==> config.mk <==
export PLATFORM = asap7
export DESIGN_NAME = load_store_unit
export DESIGN_NICKNAME = d
export VERILOG_FILES = /design/src/rtl/load_store_unit.sv
export SDC_FILE = /design/constraint.sdc
export NUM_CORES = 1
export LEC_CHECK = 0
export BUFFER_PORTS_ARGS = -buffer_cell BUFx2_ASAP7_75t_R
export CAP_MARGIN = 20
export CORE_AREA = 1.2 1.2 11.8 19.9
export CORNER = TC
export CTS_BUF_LIST = BUFx8_ASAP7_75t_R BUFx16f_ASAP7_75t_R
export DETAILED_ROUTE_END_ITERATION = 8
export DIE_AREA = 0 0 13 21.1
export PLACE_DENSITY = 0.89
export SLEW_MARGIN = 20
export SYNTH_ARGS = -nofsm -noshare
export SYNTH_HDL_FRONTEND = slang
export SYNTH_SLANG_ARGS = --single-unit
==> constraint.sdc <==
# times in ps, capacitances in fF
create_clock -name clk -period 635 [get_ports clk]
set_input_delay 127 -clock clk [delete_from_list [all_inputs] [get_ports clk]]
set_output_delay 127 -clock clk [all_outputs]
set_load 5 [all_outputs]
==> src/rtl/load_store_unit.sv <==
// Load/store initiator between the execute stage and data memory.
// It handles one request at a time: address, strobe, then a fixed-latency wait and a one-cycle response.
module load_store_unit #(
    parameter int unsigned MEM_LATENCY = 1,  // 0..15; 0 means a combinational read
    parameter int unsigned CNT_W       = 4   // 2**CNT_W must exceed MEM_LATENCY
) (
    input  logic        clk,
    input  logic        rst,
    // Handshake: a request transfers on a rising edge where req_valid && req_ready.
    // req_ready is high only in IDLE, so the datapath holds the request until then.
    input  logic        req_valid,
    input  logic        req_is_store,
    input  logic [31:0] base_addr,
    input  logic [31:0] offset,
    input  logic [31:0] store_data,
    output logic        req_ready,
    output logic        stall,
    output logic        resp_valid,
    output logic        resp_error,
    output logic [31:0] resp_data,
    output logic [7:0]  err_count,
    output logic [31:0] mem_address,
    output logic        mem_read_enable,
    output logic        mem_write_enable,
    output logic [31:0] mem_write_data,
    input  logic [31:0] mem_data_in,
    output logic [1:0]  o_dbg_state
);

    typedef enum logic [1:0] {
        S_IDLE   = 2'd0,
        S_ACCESS = 2'd1,
        S_WAIT   = 2'd2,
        S_RESP   = 2'd3
    } state_t;

    state_t           r_state;
    state_t           w_next;
    logic             r_is_store;
    logic             r_err;
    logic [CNT_W-1:0] r_cnt;
    logic [31:0]      r_resp_data;
    logic [7:0]       r_err_count;
    logic [31:0]      r_mem_address;
    logic [31:0]      r_mem_write_data;

    logic [31:0]      w_ea;
    logic             w_misaligned;
    logic             w_accept;
    logic             w_capture;
    logic             w_zero_latency;

    // Carry out of the add is dropped, so base+offset wraps modulo 2^32.
    assign w_ea           = base_addr + offset;
    assign w_misaligned   = (w_ea[1:0] != 2'b00);
    assign w_zero_latency = (MEM_LATENCY == 0);
    assign w_accept       = (r_state == S_IDLE) && req_valid;

    // Read data is sampled at the end of ACCESS for a zero-latency memory,
    // otherwise at the end of the last WAIT cycle.
    assign w_capture = !r_is_store &&
                       (((r_state == S_ACCESS) && w_zero_latency) ||
                        ((r_state == S_WAIT) && (r_cnt == CNT_W'(1))));

    always_ff @(posedge clk or posedge rst) begin
        if (rst) begin
            r_state <= S_IDLE;
        end else begin
            r_state <= w_next;
        end
    end

    always_comb begin
        w_next           = r_state;
        req_ready        = 1'b0;
        stall            = 1'b1;
        resp_valid       = 1'b0;
        resp_error       = 1'b0;
        mem_read_enable  = 1'b0;
        mem_write_enable = 1'b0;
        case (r_state)
            S_IDLE: begin
                req_ready = 1'b1;
                stall     = 1'b0;
                if (req_valid) begin
                    w_next = w_misaligned ? S_RESP : S_ACCESS;
                end
            end
            S_ACCESS: begin
                mem_write_enable = r_is_store;
                mem_read_enable  = !r_is_store;
                if (r_is_store || w_zero_latency) begin
                    w_next = S_RESP;
                end else begin
                    w_next = S_WAIT;
                end
            end
            S_WAIT: begin
                mem_read_enable = 1'b1;
                if (r_cnt == CNT_W'(1)) begin
                    w_next = S_RESP;
                end
            end
            S_RESP: begin
                resp_valid = 1'b1;
                resp_error = r_err;
                w_next     = S_IDLE;
            end
            default: begin
                w_next = S_IDLE;
            end
        endcase
    end

    always_ff @(posedge clk or posedge rst) begin
        if (rst) begin
            r_is_store       <= 1'b0;
            r_err            <= 1'b0;
            r_err_count      <= 8'd0;
            r_mem_address    <= 32'd0;
            r_mem_write_data <= 32'd0;
        end else if (w_accept) begin
            r_err <= w_misaligned;
            if (w_misaligned) begin
                if (r_err_count != 8'hFF) begin
                    r_err_count <= r_err_count + 8'd1;
                end
            end else begin
                r_mem_address    <= w_ea;
                r_mem_write_data <= store_data;
                r_is_store       <= req_is_store;
            end
        end
    end

    always_ff @(posedge clk or posedge rst) begin
        if (rst) begin
            r_cnt <= '0;
        end else if (r_state == S_ACCESS) begin
            r_cnt <= CNT_W'(MEM_LATENCY);
        end else if (r_state == S_WAIT) begin
            r_cnt <= r_cnt - CNT_W'(1);
        end
    end

    // Only successful loads update the returned word; stores and errors leave it alone.
    always_ff @(posedge clk or posedge rst) begin
        if (rst) begin
            r_resp_data <= 32'd0;
        end else if (w_capture) begin
            r_resp_data <= mem_data_in;
        end
    end

    assign resp_data      = r_resp_data;
    assign err_count      = r_err_count;
    assign mem_address    = r_mem_address;
    assign mem_write_data = r_mem_write_data;
    assign o_dbg_state    = r_state;

    a_strobe_exclusive: assert property (@(posedge clk) disable iff (rst)
        !(mem_read_enable && mem_write_enable));
    a_resp_one_cycle: assert property (@(posedge clk) disable iff (rst)
        resp_valid |=> !resp_valid);

endmodule

* Word-level counts from Yosys, hierarchy flattened
Cells that the tools add are included.
Operators by class: $add $sub $neg 3, equality and inequality tests 7, multiplexer cells 13, bitwise logic cells 1, reduce and logical (&&, ||, !) cells 10
Operator list (count):
- adder 32 bit | 1
- adder 8 x 1 -> 8 bit (second input constant) | 1
- 2-to-1 mux 4 bit | 2
- != test 8 bit (second input constant) | 1
- case mux 2 bit (4 select lines) | 1
- 2-to-1 mux 1 bit | 6
- 2-to-1 mux 2 bit | 3
- == test 2 bit (second input constant) | 2
- == test 4 x 1 -> 1 bit (second input constant) | 1
- AND reduction 2 bit | 2
- nonzero test 2 bit | 2
- subtractor 4 x 1 -> 4 bit (second input constant) | 1
- logical AND 1 bit | 3
- AND reduction 3 bit | 1
- == test 2 x 1 -> 1 bit (second input constant) | 1
- zero test 2 bit | 1
- != test 2 x 1 -> 1 bit (second input constant) | 1
- != test 2 bit (second input constant) | 1
- case mux 1 bit (2 select lines) | 1
- zero test 1 bit | 1
- inverter 1 bit | 1
Word-level totals: flip-flop bits (word level) 112, input bits 132, word-level logic and storage cells 42

* Longest topological paths before layout
depth after elaboration 5, gate-level depth with buffers 9

* Least setup slack after synthesis
Ideal clock, no wire load.
path type input-to-reg, start point in offset[0], end point reg r_err_count[6] (netlist: err_count[6]), library setup time 19.0 ps, data arrival time 396.0 ps, data required time 616.0 ps, slack 220.0 ps, stages 8, buffers on the path 0, path through NAND2x1 -> FAx1 -> AO21x1 -> AND2x2 -> OAI21x1 -> OR4x1 -> OR4x1 -> XNOR2x2
On the way: cells in the longest elaborated chain, start to end 3
RTL lines:
- start, declared | RTL line 14 | input logic [31:0] offset,
- adder 32 bit | RTL line 54 | assign w_ea = base_addr + offset;
- named net w_ea[1] | RTL line 47 | logic [31:0] w_ea;
- nonzero test 2 bit | RTL line 55 | assign w_misaligned = (w_ea[1:0] != 2'b00);
- AND reduction 3 bit (no source line)
- end signal, assigned | RTL line 126 | r_err_count <= r_err_count + 8'd1;
- end, declared | RTL line 43 | logic [7:0] r_err_count;
The timed path passes the listed nets, and every way through them passes these cells. A chain may end at the register's enable or synchronous reset.

* Worst setup path in the final report
start point in offset[0], end point reg r_mem_address[23] (netlist: mem_address[23])
On the way: cells in the longest elaborated chain, start to end 4
RTL lines:
- adder 32 bit | RTL line 54
- named net w_ea[1] | RTL line 47
- nonzero test 2 bit | RTL line 55
- inverter 1 bit (no source line)
- AND reduction 2 bit (no source line)
- end signal, assigned | RTL line 129 | r_mem_address <= w_ea;
- end, declared | RTL line 44 | logic [31:0] r_mem_address;
The timed path passes the listed nets, and every way through them passes these cells.

==> run summary <==
- 41.77% — Switching Share
- 3.555 ps — Max Clock Skew
- resp_data[2]$_DFFE_PP0P_ — end of the worst register-to-register path
- 684 ps — Required @ worst endpoint
- 243 — input/output buffers
- 495 ps — Critical Path AT
- 0 — maxcap violations
- 212.5 ps — Worst Max-Slew Pin Slew
- 0.1356 um2 — mean area per synthesized cell
- 0 — Final Hold Vio Count
- 2239 MHz — fmax
- 0 — Slew Limit Fails
- 33.5% — Flop pwr share
- 1090 — fill cell instance count of the final layout
- 2 — maximum number of buffers from clock root to sink
- DFFASRHQNx1_ASAP7_75t_R — most used flip-flop cell after synthesis
- 70 ps — Worst path max stage delay
- 105.9 um2 — area of the mapped netlist
- 731.6 uW — Cell Int Power
- 20 ps — clk slew on worst S/H paths
- DFFASRHQNx1_ASAP7_75t_R, AO21x1_ASAP7_75t_R, OA21x2_ASAP7_75t_R — Synth area leaders
- 54.79% — effective utilization at floorplan
- BUFx3_ASAP7_75t_R — critical path's slowest cell
- 25.51% — layout overhead on the synthesized area
- 40.08% — sequential-to-total area share from yosys stat
- 40.08% — top-area cell type share of the netlist area
- 6.437 — number of vias per cell
- 1255 — # nets final
- 0.004452 V — maximum VDD drop
- 0 — Antenna Nets Post-Route
- 0 ps — Setup TNS
- 56 ps — clock latency reported for the late side of the worst-skew pair
- 10.78% — all-layer global routing usage
- 4 — number of detailed-route iterations in the first pass
- 188.3 ps — minimum setup slack in the final design
- 3 — H-tree depth
- 0.5855 — routability congestion estimate
- AOI21x1_ASAP7_75t_R — most numerous cell on the critical path
- 7985 — number of global-route vias before repair
- 0 — number of hold buffers added after CTS
- 133.1 ps — pre-CTS setup slack
- DFFASRHQNx1_ASAP7_75t_R — cell type with the highest aggregate area in the netlist
- 446.7 ps — post-layout minimum cycle time
- 112 — post-synthesis register bit count
- 13 um — Die Width
- 3867 um — global-route wire length before repair
- register to register — worst hold path class
- 47.25% — ratio of cells with drive above 1 in the final layout
- 2421 um — final routed wirelength across all metal layers
- 33.61% — relative max-transition margin
- 193.3 um2 — core box area
- 0.08986 uW — cell leakage power
- 524.8 uW — net switching component of the power
- 68 — cell row count
- 781 — gate count of the mapped netlist
- 37 — synth unique cells
- 2026 um — hpwl dp
- false — RSZ-0062 raised after global routing
- 8123 — number of vias in the routed layout
- o_dbg_state[0]$_DFFE_PP0P_ — start of the worst register-to-register path
- register — kind of end point of the critical path
- 130.9 um2 — placement-stage cell area
- 112 — clk sinks
- 21.10 um — vertical die dimension
- 0 — Post-CTS Setup Repair Bufs
- BUFx2 > NAND2x1 > FAx1 > AOI21x1 > BUFx3 > AND2x2 > AND3x1 > AOI21x1 > OA211x2 — CP cell instances
- 0 — total grt overflow
- 9 — total clock buffers created by CTS
- offset[0] — launching element of the worst setup path
- input pin to register — class of the most critical setup path
- input pin — CP Launch Type
- 244 — boundary pin count
- BUFx8_ASAP7_75t_R — master cell of the clock root buffer
- 55.93 um2 — area of the multi-input gates
- 68.76% — utilization of the core after routing
- 57 — crit-path max FO
- 70.34% — period utilisation layout
- 1.918 um — post-detailed-route wirelength per cell
- 0 — count of unresolved DRC violations after routing
- 9452 nW/um2 — cell area power density
- 128 — initial DRC count
- 274.3 um2 — area of the die
- simple AND/OR/NAND/NOR gates — largest delay contributor family on the critical path
- built — CTS tree
- 62 — largest net degree at the start of global routing
- 0 — number of endpoints failing setup at the final stage
- BUFx2_ASAP7_75t_R — most common cell after layout, fill and taps aside
- 132.9 um2 — final instance area
- 0 — number of instances resized during post-cts repair
- 5 — reg2reg path depth
- mem_address[23]$_DFFE_PP0P_ — destination of the critical timing path
- 1 — Synthesis Warnings
- 56.9% — relative contribution of combinational cells to total power
- BUFx2_ASAP7_75t_R, INVx1_ASAP7_75t_R, DFFASRHQNx1_ASAP7_75t_R, TIEHIx1_ASAP7_75t_R, AO21x1_ASAP7_75t_R — leading cell types in the layout, fill and taps excluded
- 9 — stages on the worst setup path
- 100.0% — share of flip-flops with an asynchronous set or reset
- 236 ps — register-to-register setup slack
- 0 — Antenna diodes
- 9.6% — proportion of power drawn by the clock network
- 62.70 ps — smallest hold slack
- 42.46 um2 — area used by sequential logic in the layout
- 2 — combined buffer and inverter count along the critical path
- finished, final reports clean — result of the run
## flip-flops by register name, indices dropped and copies added, names as in the netlist
| signal | count |
|---|---|
| err_count | 8 |
| mem_address | 32 |
| mem_write_data | 32 |
| o_dbg_state | 2 |
| r_cnt | 4 |
| r_err | 1 |
| r_is_store | 1 |
| resp_data | 32 |
## layout make-up
class / instances / share of cell area [%]
well taps: 136 / 2.983
inverters: 121 / 4.003
multi-input cells: 517 / 42.07
clock inverters: 6 / 0.3290
clock buffers: 9 / 1.184
tie cells: 112 / 3.685
repair buffers: 249 / 13.81
flip-flops and latches: 112 / 31.94
## through the flow
stage,std cells,total power (uW)
floorplan,892,971.6
global placement,1247,1137
detailed placement,1247,1145
CTS,1262,1263
global route,1262,1301
finish,1262,1257
## metal layers
metal  share of wire (%)  GRT usage (%)  wire length, um  vias to the layer above
M1                     -              -                -                     3184
M2                    29          20.41              698                     4273
M3                    53          23.40             1284                      500
M4                    10          3.060              250                      156
M5                   7.7          5.477              186                        6
M6                     0              0                0                        4
M7                 0.083              0                2                        -
## worst min-delay path by stage
stage | from | endpoint | slack [ps] | cells after the start
after detailed placement | err_count[7]$_DFFE_PP0P_ | err_count[7]$_DFFE_PP0P_ | 64 | 1
final | err_count[7]$_DFFE_PP0P_ | err_count[7]$_DFFE_PP0P_ | 63 | 1
after global routing | err_count[7]$_DFFE_PP0P_ | err_count[7]$_DFFE_PP0P_ | 66 | 1
after floorplan | err_count[7]$_DFFE_PP0P_ | err_count[7]$_DFFE_PP0P_ | 60 | 1
after CTS | err_count[7]$_DFFE_PP0P_ | err_count[7]$_DFFE_PP0P_ | 63 | 1
after global placement | err_count[7]$_DFFE_PP0P_ | err_count[7]$_DFFE_PP0P_ | 64 | 1
## cells in the mapped netlist, types with 7 or more instances
cell                       n
MAJx2_ASAP7_75t_R         26
AND4x1_ASAP7_75t_R        15
OR2x2_ASAP7_75t_R          9
BUFx2_ASAP7_75t_R         29
OA21x2_ASAP7_75t_R        88
OR4x1_ASAP7_75t_R         11
AND2x2_ASAP7_75t_R        64
NOR2x1_ASAP7_75t_R         7
OA211x2_ASAP7_75t_R       13
NAND2x1_ASAP7_75t_R       44
DFFASRHQNx1_ASAP7_75t_R  112
XNOR2x2_ASAP7_75t_R       12
AO21x1_ASAP7_75t_R       103
AND3x1_ASAP7_75t_R        26
XOR2x2_ASAP7_75t_R        44
INVx1_ASAP7_75t_R        121
## cell families after synthesis
kind of cell / synth area share [%]
XOR/XNOR: 8.479
buffers and inverters: 7.075
AND/OR/NAND/NOR: 16.06
adder cells (fa/ha/maj): 3.414
flip-flops: 40.08
other: 0.04129
AO/OA/AOI/OAI: 24.85
## power by group through the flow
| stage | Sequential [uW] | Combinational (uW) | Clock, uW |
|---|---|---|---|
| 2_1_floorplan | 416 | 555 | 0 |
| 3_3_place_gp | 425 | 712 | 0 |
| 3_5_place_dp | 427 | 718 | 0 |
| 4_1_cts | 422 | 720 | 122 |
| 5_1_grt | 428 | 746 | 127 |
| 6_report | 421 | 715 | 121 |
Power figures use the tool's default switching activity.
